[src/rtl/cpu_pkg.sv]
`default_nettype none
// ============================================================================
// Module      : cpu_pkg
// Description : Shared request-index constants, grant state type and the
//               onehot/index helpers also used by decoder_3to8.
// Revision    : 1.0 - initial release
// ============================================================================
package cpu_pkg;

   localparam int N_REQ = 8;
   localparam int IDX_W = 3;

   typedef enum logic [0:0] {
      IDLE  = 1'b0,
      GRANT = 1'b1
   } state_t;

   function automatic logic [N_REQ-1:0] idx2onehot(input logic [IDX_W-1:0] idx);
      logic [N_REQ-1:0] v;
      v      = '0;
      v[idx] = 1'b1;
      return v;
   endfunction

   // Valid only for a onehot (or zero) input: ORs together the set positions.
   function automatic logic [IDX_W-1:0] onehot2idx(input logic [N_REQ-1:0] oh);
      logic [IDX_W-1:0] r;
      r = '0;
      for (int i = 0; i < N_REQ; i++) begin
         if (oh[i]) begin
            r = r | IDX_W'(i);
         end
      end
      return r;
   endfunction

endpackage
`default_nettype wire

[src/rtl/prio_pick8.sv]
`default_nettype none
// ============================================================================
// Module      : prio_pick8
// Description : Combinational 8-way picker: highest set bit, or first set bit
//               at/after start (wrapping) when rr=1.
// Revision    : 1.0 - initial release
// ============================================================================
module prio_pick8
   import cpu_pkg::*;
(
   input  logic [N_REQ-1:0] cand,
   input  logic [IDX_W-1:0] start,
   input  logic             rr,
   output logic [IDX_W-1:0] idx,
   output logic             any
);

   logic [2*N_REQ-1:0] w_dbl;
   logic [N_REQ-1:0]   w_rot;
   logic [N_REQ-1:0]   w_rev;
   logic [N_REQ-1:0]   w_rr_low;
   logic [N_REQ-1:0]   w_fp_low;

   // Rotating search: rotate so start sits at bit 0, isolate the lowest set
   // bit, then add start back. Fixed priority does the same on a bit-reversal.
   always_comb begin
      w_dbl = {cand, cand};
      w_rot = w_dbl[start +: N_REQ];
      w_rev = '0;
      for (int i = 0; i < N_REQ; i++) begin
         w_rev[i] = cand[N_REQ-1-i];
      end
      w_rr_low = w_rot & (~w_rot + N_REQ'(1));
      w_fp_low = w_rev & (~w_rev + N_REQ'(1));
      any      = |cand;
      if (rr) begin
         idx = onehot2idx(w_rr_low) + start;
      end else begin
         idx = IDX_W'(N_REQ-1) - onehot2idx(w_fp_low);
      end
   end

endmodule
`default_nettype wire

[src/rtl/irq_encoder_8to3.sv]
`default_nettype none
// ============================================================================
// Module      : irq_encoder_8to3
// Description : Registered 8-to-3 request encoder with pending capture,
//               masking, fixed/rotating priority and valid/ack handshake.
// Revision    : 1.0 - initial release
// ============================================================================
module irq_encoder_8to3
   import cpu_pkg::*;
#(
   parameter int unsigned ROUND_ROBIN = 0,
   parameter int unsigned EDGE_MODE   = 1
)(
   input  logic             clk,
   input  logic             rst_n,
   input  logic [N_REQ-1:0] req,
   input  logic [N_REQ-1:0] mask,
   input  logic             encoder_enable,
   output logic [IDX_W-1:0] out,
   output logic             valid,
   input  logic             ack,
   output logic [N_REQ-1:0] pending
);

   state_t           state_q,    state_d;
   logic [N_REQ-1:0] pending_q,  pending_d;
   logic [N_REQ-1:0] req_q;
   logic [IDX_W-1:0] out_q,      out_d;
   logic             valid_q,    valid_d;
   logic [IDX_W-1:0] last_idx_q, last_idx_d;

   logic [N_REQ-1:0] w_set_vec;
   logic [N_REQ-1:0] w_clr_vec;
   logic [N_REQ-1:0] w_cand;
   logic [IDX_W-1:0] w_pick_idx;
   logic             w_pick_any;
   logic [IDX_W-1:0] w_start;

   generate
      if (EDGE_MODE != 0) begin : g_edge_set
         assign w_set_vec = req & ~req_q;
      end else begin : g_level_set
         assign w_set_vec = req;
      end
   endgenerate

   assign w_cand  = pending_q & ~mask;
   assign w_start = last_idx_q + IDX_W'(1);

   prio_pick8 u_pick (
      .cand  (w_cand),
      .start (w_start),
      .rr    (ROUND_ROBIN != 0),
      .idx   (w_pick_idx),
      .any   (w_pick_any)
   );

   always_comb begin
      state_d    = state_q;
      out_d      = out_q;
      valid_d    = valid_q;
      last_idx_d = last_idx_q;
      w_clr_vec  = '0;
      case (state_q)
         IDLE: begin
            if (encoder_enable && w_pick_any) begin
               out_d      = w_pick_idx;
               valid_d    = 1'b1;
               last_idx_d = w_pick_idx;
               state_d    = GRANT;
            end
         end
         GRANT: begin
            if (ack) begin
               w_clr_vec = idx2onehot(out_q);
               valid_d   = 1'b0;
               state_d   = IDLE;
            end
         end
         default: begin
            valid_d = 1'b0;
            state_d = IDLE;
         end
      endcase
      // Set is ORed after the clear so a fresh edge in the ack cycle re-pends.
      pending_d = (pending_q & ~w_clr_vec) | w_set_vec;
   end

   always_ff @(posedge clk or negedge rst_n) begin
      if (!rst_n) begin
         state_q    <= IDLE;
         pending_q  <= '0;
         req_q      <= '0;
         out_q      <= '0;
         valid_q    <= 1'b0;
         last_idx_q <= IDX_W'(N_REQ-1);
      end else begin
         state_q    <= state_d;
         pending_q  <= pending_d;
         req_q      <= req;
         out_q      <= out_d;
         valid_q    <= valid_d;
         last_idx_q <= last_idx_d;
      end
   end

   assign out     = out_q;
   assign valid   = valid_q;
   assign pending = pending_q;

endmodule
`default_nettype wire

[config.mk]
export PLATFORM = ihp-sg13g2
export DESIGN_NAME = irq_encoder_8to3
export DESIGN_NICKNAME = d
export VERILOG_FILES = /design/src/rtl/cpu_pkg.sv /design/src/rtl/prio_pick8.sv /design/src/rtl/irq_encoder_8to3.sv
export SDC_FILE = /design/constraint.sdc
export NUM_CORES = 1
export LEC_CHECK = 0
export BUFFER_PORTS_ARGS = -buffer_cell sg13g2_buf_2
export CELL_PAD_IN_SITES_DETAIL_PLACEMENT = 0
export CELL_PAD_IN_SITES_GLOBAL_PLACEMENT = 1
export CORE_MARGIN = 24
export CORE_UTILIZATION = 23
export CTS_CLUSTER_DIAMETER = 60
export DETAILED_ROUTE_END_ITERATION = 10
export GPL_TIMING_DRIVEN = 0
export PLACE_DENSITY = 0.63
export SLEW_MARGIN = 20
export SYNTH_ARGS = -nofsm -noshare
export SYNTH_HDL_FRONTEND = slang
export SYNTH_SLANG_ARGS = --single-unit
[constraint.sdc]
create_clock -name clk -period 1.2 [get_ports clk]
set_clock_uncertainty 0.2 [all_clocks]
set_input_delay 0 -clock clk [delete_from_list [all_inputs] [get_ports clk]]
set_output_delay 0 -clock clk [all_outputs]
set_load 0.02 [all_outputs]
# After elaboration in Yosys (flattened, before gate mapping)

Index checks and enable logic that the tools add are counted.

Add/sub/neg operators: 2
$lt $le $gt $ge: 2
Eq/ne operators: 2
Mux-type cells: 17
Bitwise gates (word level): 10
Reduce and logical (&&, ||, !) cells: 5

Operator list:

| operator            | count |
|---|---|
| $and 8x8->8         | 4 |
| $not 8->8           | 4 |
| $mux 8              | 2 |
| $mux 3              | 4 |
| $add 8x1->8 const B | 1 |
| $or 8x8->8          | 1 |
| $reduce_or 8->1     | 1 |
| $mux 1              | 6 |
| $lt 3x4->1 const B  | 1 |
| $mux 2              | 2 |
| $ne 2x2->1 const B  | 2 |
| $pmux 1 s2          | 2 |
| $reduce_and 2->1    | 2 |
| $demux 1 s3         | 1 |
| $ge 3x1->1 const B  | 1 |
| $sub 3x3->3 const A | 1 |
| $logic_and 1x1->1   | 2 |
| $not 1->1           | 1 |

Flip-flop bits (word level): 21
Bits of input ports: 20
Output and inout port bits: 12
Logic and storage cells: 43

# Longest topological paths before layout

Gate-level depths: netlist of run 1.

Depth in word-level cells: 13
Gate-level depth with buffers: 5
Depth with buffers taken out: 5

# Hierarchy

A second synthesis of run 1 with hierarchy kept.

Cell total of the unflattened synthesis: 202
Area, all modules: 3080.6 um^2

By module, submodules not included:

| module           | times used | cells each | area each (um^2) |
|---|---|---|---|
| irq_encoder_8to3 | 1          | 82         | 1716.4 |
| prio_pick8       | 1          | 120        | 1364.2 |

# Worst setup path after synthesis of run 1

No wires, ideal clock.

Path type: reg2reg
Start: reg pending_q[5], in the netlist pending[5]
End: reg out_q[0], in the netlist out[0]
Data arrival time: 0.743 ns
Setup slack: 0.135 ns
Cell stages (with the launch flop): 6
Buffers on the path: 0
Clock period less this slack: 1.065 ns
Cells stage by stage: dfrbpq_1 -> nor2b_2 -> nand2b_2 -> nor2_2 -> a21oi_2 -> mux2_1

Word-level cells in the longest chain between the ends: 10

RTL lines:

| what                     | line                    | text |
|---|---|---|
| start: declaration       | irq_encoder_8to3.sv:26  | `logic [N_REQ-1:0] pending_q, pending_d;` |
| start signal: assignment | irq_encoder_8to3.sv:99  | `pending_q <= pending_d;` |
| $and 8x8->8 (*)          | irq_encoder_8to3.sv:47  | `assign w_cand = pending_q & ~mask;` |
| $not 8->8                | prio_pick8.sv:34        | `w_fp_low = w_rev & (~w_rev + N_REQ'(1));` |
| $add 8x1->8              | prio_pick8.sv:34        |  |
| $and 8x8->8              | prio_pick8.sv:34        |  |
| $mux 2                   | cpu_pkg.sv:30           | `if (oh[i]) begin` |
| $mux 3 (4 in a row)      | cpu_pkg.sv:30           |  |
| $sub 3x3->3              | prio_pick8.sv:39        | `idx = IDX_W'(N_REQ-1) - onehot2idx(w_fp_low);` |
| end signal: assignment   | irq_encoder_8to3.sv:101 | `out_q <= out_d;` |
| end: declaration         | irq_encoder_8to3.sv:28  | `logic [IDX_W-1:0] out_q, out_d;` |

Mark *: on every way between the ends. The rest lies on a longest branch, timed or not.
A chain may end at the register's enable or synchronous reset.

# Worst setup path in the final report of run 1

Start: in mask[3]
End: reg out_q[0], in the netlist out[0]

Word-level cells in the longest chain between the ends: 9

RTL lines:

| what                | line                   | text |
|---|---|---|
| start: declaration  | irq_encoder_8to3.sv:17 | `input logic [N_REQ-1:0] mask,` |
| $not 8->8 (*)       | irq_encoder_8to3.sv:47 |  |
| $and 8x8->8 (*)     | irq_encoder_8to3.sv:47 |  |
| $not 8->8           | prio_pick8.sv:34       |  |
| $add 8x1->8         | prio_pick8.sv:34       |  |
| $and 8x8->8         | prio_pick8.sv:34       |  |
| $mux 3 (3 in a row) | cpu_pkg.sv:30          |  |
| $sub 3x3->3         | prio_pick8.sv:39       |  |

Marked as above.

==> results.md, run 1 <==
GRT:
- The number of antenna violations at the first check in global routing is 0.
- The total track usage is 3.110%.
- Summed over all layers, the global routing overflow is 0.
- Entering global routing, the biggest net connects 9 pins.
- The via count of the first global-routing pass was 828.
- The first global-routing pass estimated 5.810 mm of wire.

Yosys:
- Summing every instance area after synthesis gives 0.001600 mm^2.
- After synthesis, the netlist uses 18 different library cells.
- For this run, the number of Yosys warnings is 1.
- Summing the sequential cell areas from Yosys gives 64.29% of the chip area.
- When the netlist entered floorplanning its net count stood at 104.
- The average size of a mapped cell is 19.05 um^2.
- The synthesized flop and latch total is 21.
- Counting every instance in the synthesized netlist gives 84.

Detailed routing:
- The detailed router finished its first iteration with 14 violations.
- In the routed design, unresolved DRC markers number 0.
- The sum of Metal4 wire segment lengths after detailed routing is 2 um.
- In the routed layout, each cell is associated on average with a via count of 5.254.
- The post-route Metal2 wirelength is 2.076 mm.
- After detailed routing, the average wire length per cell comes to 25.92 um.
- The final route contains 746 vias.
- The sum of Metal3 wire segment lengths after detailed routing is 1.602 mm.
- The total length of routed wires is 3.681 mm.
- The pre-antenna-repair detailed-routing pass consisted of 4 iterations.
- Once detail routing completed, the nets flagged for antenna violations numbered 0.

Final layout:
- In the final layout, the share of cells above drive strength 1 is 30.99%.
- The most common cell after layout, fill and taps aside is buf_2.
- In the layout the commonest cells are buf_2 (31), o21ai_1 (22), dfrbpq_1 (21), dlygate4sd3_1 (16), inv_1 (14).
- Compared with the post-synthesis result, the final layout area differs by 40.82%.
- The number of antenna diodes in the final layout is 0.
- The number of nets in the layout is 161.
- The count of filler cells inserted in the layout is 441.
- The finished cells cover 0.002253 mm^2.

Pwr:
- The internal power contribution is 0.001353 W.
- The power per cell area is 774.8 mW/mm^2.
- In this run, the combinational gates consume 19.2% of the power.
- The switching portion of total power is 22.49%.
- The clock network burns 18.4% of the power.
- The total leakage power is 282.7 nW.
- For this design the total switching power over the nets is 0.0003927 W.
- In this run, flip-flops and latches consume 62.5% of the power.
- VDD sags by at most 4.350 mV.

STA:
- The number of max-fanout violations in the final report is 0.
- The peak clock frequency supported by timing is 905.0 MHz.
- The slew at the pin with the worst max-slew slack is 0.2500 ns.
- The final critical path takes up 92.08% of the cycle.
- The number of hold violations in the final report is 0.
- The minimum clock period is 1.105 ns.
- The max-slew violation total from the final report is 0.
- The final setup violation count is 0.
- Setup repair after global routing left no endpoint under its margin.
- The worst pin sits at a relative slew slack of 90.03%.
- Summed over all failing endpoints, the final setup total negative slack is 0 ns.

Worst setup path:
- The endpoint required time on the critical path is 1.08 ns.
- The type of origin of the critical path is an input pin.
- The worst setup path is captured at a register.
- The critical setup path kind is input pin to register.
- Of all nets on the critical path, the largest fanout is 3.
- The data arrival time of the critical path is 0.98 ns.

Placement:
- In this run the cell area measured after placement is 0.001903 mm^2.
- Summed over all nets, the half-perimeter wirelength after detailed placement is 2.919 mm.
- In this run the tool buffered the top-level ports with 31 buffer cells.
- The congestion estimate from routability-driven global placement came to 0.5057.

Floorplanning:
- Row generation in the floorplan step produced 21 rows.
- The floorplan step defined a core boundary enclosing 0.006592 mm^2.
- The starting density of the core is 24.28%.
- The flow inserted 0 tap cells.
- The die covers 0.01727 mm^2.
- The number of top-level pins is 32.
- The die is 131.4 um tall.
- The horizontal die dimension is 131.4 um.

Clocking:
- The clock latency reported for the late side of the worst-skew pair is 0.19 ns.
- TritonCTS built the clock tree.
- After clock tree synthesis, the clock-pin slew on the worst setup and hold paths is 0.04 ns.
- The buffers inserted during post-CTS setup optimization is 0.
- Hold repair after CTS inserted 16 buffers.
- The cell sitting at the root of the clock tree is a buf_4.
- The TritonCTS buffer count is 5.
- The total number of clock tree sinks is 21.
- Counting along the longest clock path gives a buffer depth of 2.
- The maximum level of the CTS H-tree is 2.
- The number of instances resized during post-cts repair is 0.

Hold path:
- The path class of the tightest hold or removal check is input pin to async pin.

Status:
- The run finished with clean final reports.

Job:
- The number of maximum-capacitance violations is 0.
-- cells by family (layout without fill, tap and decap cells) --
logic type	count (synthesis)	in the layout	synth area share, %
muxes	1	1	1.134
buffers and inverters	11	69	3.742
DFF	21	21	64.29
and+or+nand+nor	24	24	14.74
AOI/OAI and AO/OA	27	27	16.10
-- routing by layer --
layer	part of all wire (%)	global-route usage, %
Metal2	56	7.609
Metal5	0	0
Metal4	0.054	0
Metal3	44	5.107
-- area by class of cell --
class | instances | area (um^2) | share of cell area, %
clock buffer | 5 | 72.58 | 3.221
clock inverter | 3 | 16.33 | 0.7246
inverter | 11 | 59.88 | 2.657
sequential | 21 | 1029 | 45.65
timing repair buffer | 50 | 564.3 | 25.04
multi-input combinational | 52 | 511.7 | 22.71
-- state kept, by name (all words and copies together), names as in the netlist --
register	count
valid	1
req_q	8
state_q	1
pending	8
out	3
-- power groups by stage --
stage,registers (W),clock network [W],logic (W)
3_5_place_dp,0.00110,0,0.000311
2_1_floorplan,0.00113,0,0.000128
6_report,0.00109,0.000321,0.000335
4_1_cts,0.00109,0.000326,0.000344
5_1_grt,0.00110,0.000358,0.000373
3_3_place_gp,0.00110,0,0.000305
-- synthesized netlist by cell type --
library cell  number  area [um^2]
nand3_1            1        9.072
a22oi_1            2        21.70
nand2_1            2        14.52
dfrbpq_1          21         1029
nand2b_2           2        29.03
nor2_2             2        21.77
nor3_1             1        9.072
or2_1              2        18.14
o21ai_1           22        199.6
a21o_1             1        12.70
a21oi_1            1        9.072
nor2b_2            2        25.40
mux2_1             1        18.14
inv_1             11        59.88
nand2_2            1        10.89
a21oi_2            1        14.52
nor2_1             1        7.258
nand2b_1          10        90.72
-- critical path, stage by stage --
cell           delay (ns)
dlygate4sd3_1        0.36
buf_2                0.07
nand2b_1             0.11
o21ai_1              0.09
nor2_2               0.07
a21oi_2              0.10
mux2_1               0.18
-- metrics by stage --
step / setup WS (ns) / std cells / hold WS [ns] / util (%) / total power [W]
2_1_floorplan: 0.1351 / 84 / -0.1678 / - / 0.001263
3_3_place_gp: 0.1417 / 115 / -0.1021 / 28.54 / 0.001404
3_5_place_dp: 0.1285 / 118 / -0.1025 / 28.87 / 0.001414
4_1_cts: 0.08397 / 142 / 0.01865 / 34.19 / 0.001764
5_1_grt: 0.03260 / 142 / 0.05083 / 34.19 / 0.001835
6_report: 0.09503 / 142 / 0.01154 / 34.19 / 0.001746
-- worst paths after layout --
kind	startpoint	endpoint	slack [ns]	cells after the start
min in group clk	mask[0]	out[1]$_DFFE_PN0P_	0.02	6
setup / recovery	mask[3]	out[0]$_DFFE_PN0P_	0.1	7
hold reg to reg	req_q[7]$_DFF_PN0_	pending[7]$_DFF_PN0_	0.06	1
setup reg to reg	pending[0]$_DFF_PN0_	out[0]$_DFFE_PN0P_	0.13	5
hold / removal	rst_n	state_q$_DFF_PN0_	0.01	2
max in group asynchronous	rst_n	pending[6]$_DFF_PN0_	0.49	3
Note: power is estimated with default switching activity, not from simulation.
==> run 2, diff against run 1 <==
--- a/config.mk
+++ b/config.mk
@@ -14,6 +14,7 @@
 export DETAILED_ROUTE_END_ITERATION = 10
 export GPL_TIMING_DRIVEN = 0
 export PLACE_DENSITY = 0.63
+export RECOVER_POWER = 25
 export SLEW_MARGIN = 20
 export SYNTH_ARGS = -nofsm -noshare
 export SYNTH_HDL_FRONTEND = slang
==> results.md, run 2 (same netlist as run 1, synthesis figures left out) <==
Status:
- Run status: complete, no violations (unchanged).

Floorplanning:
- The number of top-level pins came to 32 (unchanged).
- The total core area is 0.006592 mm^2 (unchanged).
- The die outline area is 0.01727 mm^2 (unchanged).
- The total number of placement rows was 21 (unchanged).
- The horizontal die dimension came to 131.4 um (unchanged).
- The chip height is 131.4 um (unchanged).
- The count of inserted tapcells came to 0 (unchanged).
- The starting density of the core is 24.28% (unchanged).

STA:
- The sum of negative setup slack is 0 ns (unchanged).
- The number of hold violations in the final report is 0 (unchanged).
- The ratio of final minimum period to clock period is 92.08% (about the same).
- RSZ-0062 raised after global routing: no (unchanged).
- The peak clock frequency supported by timing is 905.0 MHz (unchanged).
- The max-slew headroom at the worst pin was 90.03% (unchanged).
- The max-slew violation total from the final report is 0 (unchanged).
- The slew at the pin with the worst max-slew slack is 0.2500 ns (unchanged).
- The number of max-fanout violations in the final report is 0 (unchanged).
- The minimum clock period came to 1.105 ns (about the same).
- The final worst hold slack is 0.01097 ns (was 0.01154 ns).
- The final setup violation count was 0 (unchanged).

Worst setup path:
- The kind of end point of the critical path is a register (unchanged).
- The cell depth of the worst flop-to-flop path is 5 (unchanged).
- Series of cell instances along the critical path: dlygate4sd3_1 > buf_2 > nand2b_1 > o21ai_1 > nor2_2 > a21oi_2 > mux2_1 (unchanged).
- The type of origin of the critical path is an input pin (unchanged).
- The capture point of the worst reg-to-reg path is out[0]$_DFFE_PN0P_ (unchanged).
- The origin of the critical flop-to-flop path is pending[5]$_DFF_PN0_ (was pending[0]$_DFF_PN0_).
- The endpoint required time on the critical path was 1.08 ns (about the same).
- The destination of the critical timing path is out[0]$_DFFE_PN0P_ (unchanged).
- The largest incremental delay on the critical path is 0.36 ns (about the same).
- The data arrival time of the critical path came to 0.98 ns (about the same).
- The critical path startpoint is mask[3] (unchanged).
- The largest fanout on the critical path came to 3 (unchanged).
- The minimum setup slack among reg-to-reg paths is 0.13 ns (about the same).
- The highest-delay cell along the critical path is dlygate4sd3_1 (unchanged).
- The critical setup path kind is input pin to register (unchanged).

Pwr:
- The highest ir drop seen on vdd is 4.453 mV (was 4.350 mV).
- The total leakage power is 282.8 nW (was 282.7 nW).
- The power per cell area is 777.1 mW/mm^2 (was 774.8 mW/mm^2).

GRT:
- The via count of the first global-routing pass was 828 (unchanged).
- The largest net degree at the start of global routing is 9 (unchanged).
- The wire length of the first global-routing pass came to 5.810 mm (unchanged).
- The number of antenna violations at the first check in global routing is 0 (unchanged).
- The total congestion overflow is 0 (unchanged).
- The total track usage is 3.110% (unchanged).

Detailed routing:
- The routed via count was 744 (was 746).
- The total length of routed wires is 3.678 mm (was 3.681 mm).
- The post-route DRC violation count is 0 (unchanged).
- The first-iteration detailed-routing DRC count is 13 (was 14).
- The number of nets with antenna violations after routing was 0 (unchanged).
- The detailed-routing iteration count for the pre-antenna-repair pass is 4 (unchanged).
- The per-cell routed wire length is 25.90 um (was 25.92 um).
- The vias per cell is 5.239 (was 5.254).

Final layout:
- The most common cell after layout, fill and taps aside is buf_2 (unchanged).
- The count of filler cells inserted in the layout was 443 (was 441).
- The ratio of cells with drive above 1 in the final layout came to 27.46% (was 30.99%).
- The area added between synthesis and finish came to 40.25% (was 40.82%).
- The final antenna diode count is 0 (unchanged).
- The utilization after layout is 34.05% (was 34.19%).
- The number of nets in the layout is 161 (unchanged).
- Most frequent cells in the layout: buf_2 (26), o21ai_1 (22), dfrbpq_1 (21), dlygate4sd3_1 (16), inv_1 (14) (was buf_2 (31), o21ai_1 (22), dfrbpq_1 (21), dlygate4sd3_1 (16), inv_1 (14)).

Placement:
- The count of buffers from port buffering was 31 (unchanged).
- The sum of net half-perimeters after detailed placement came to 2.919 mm (unchanged).
- The routability congestion estimate from global placement is 0.5057 (unchanged).

Clocking:
- The number of instances resized during post-cts repair is 0 (unchanged).
- The TritonCTS buffer count is 5 (unchanged).
- The number of buffers inserted for hold repair after clock tree synthesis came to 16 (unchanged).
- The clock tree root buffer cell is buf_4 (unchanged).
- The number of buffers on the longest clock path is 2 (unchanged).
- The clock tree from TritonCTS was built (unchanged).
- The maximum level of the CTS H-tree is 2 (unchanged).
- The clock latency reported for the late side of the worst-skew pair came to 0.19 ns (about the same).
- The clock-pin slew of the registers on the worst-case setup and hold paths is 0.04 ns (about the same).
- The total number of clock tree sinks came to 21 (unchanged).
- The buffers inserted during post-CTS setup optimization is 0 (unchanged).

Job:
- The number of maximum-capacitance violations is 0 (unchanged).

Hold path:
- The class of the tightest hold or removal check is input pin to async pin (unchanged).
run 2: how the worst min path moves through the flow:
stage,startpoint,endpoint,slack (ns),cells past startpoint
after global placement,req[3],req_q[3]$_DFF_PN0_,-0.10,1
final,rst_n,state_q$_DFF_PN0_,0.01,2
after global routing,rst_n,state_q$_DFF_PN0_,0.05,2
after floorplan,req[0],req_q[0]$_DFF_PN0_,-0.17,0
after CTS,rst_n,state_q$_DFF_PN0_,0.02,2
after detailed placement,req[3],req_q[3]$_DFF_PN0_,-0.10,1
run 2: through the flow:
step	worst slack [ns]	cells	instance area, um^2	power (W)
2_1_floorplan	0.1351	84	1600	0.001263
3_3_place_gp	0.1417	115	1882	0.001404
3_5_place_dp	0.1285	118	1903	0.001414
4_1_cts	0.08397	142	2253	0.001764
5_1_grt	0.03260	142	2244	0.001833
6_report	0.09503	142	2244	0.001744
run 2: metal layers:
metal	routed length [um]	track usage [%]	up-vias	share of wire, %
Metal5	0	0	-	0
Metal4	2	0	0	0.054
Metal3	1599	5.107	2	43
Metal2	2076	7.609	329	56
Metal1	-	-	413	-
run 2: report_power, final:
part / total (W) / internal [W] / switching, W
Clock: 0.000321 / 0.000161 / 0.000159
Sequential: 0.00109 / 0.00103 / 0.0000570
Combinational: 0.000333 / 0.000157 / 0.000176
Total: 0.00174 / 0.00135 / 0.000392
run 2: area by class of cell:
cell class              instances  area (um^2)  area share (%)
flip-flops and latches         21         1029           45.84
repair buffers                 50        555.2           24.74
multi-input cells              52        511.7           22.80
clock buffers                   5        72.58           3.234
inverters                      11        59.88           2.668
clock inverters                 3        16.33          0.7276
run 2: critical path, delay by kind of cell:
family	cells	cell delay (ns)
compound gates	2	0.19
simple gates	2	0.18
mux	1	0.18
buf+inv	2	0.43
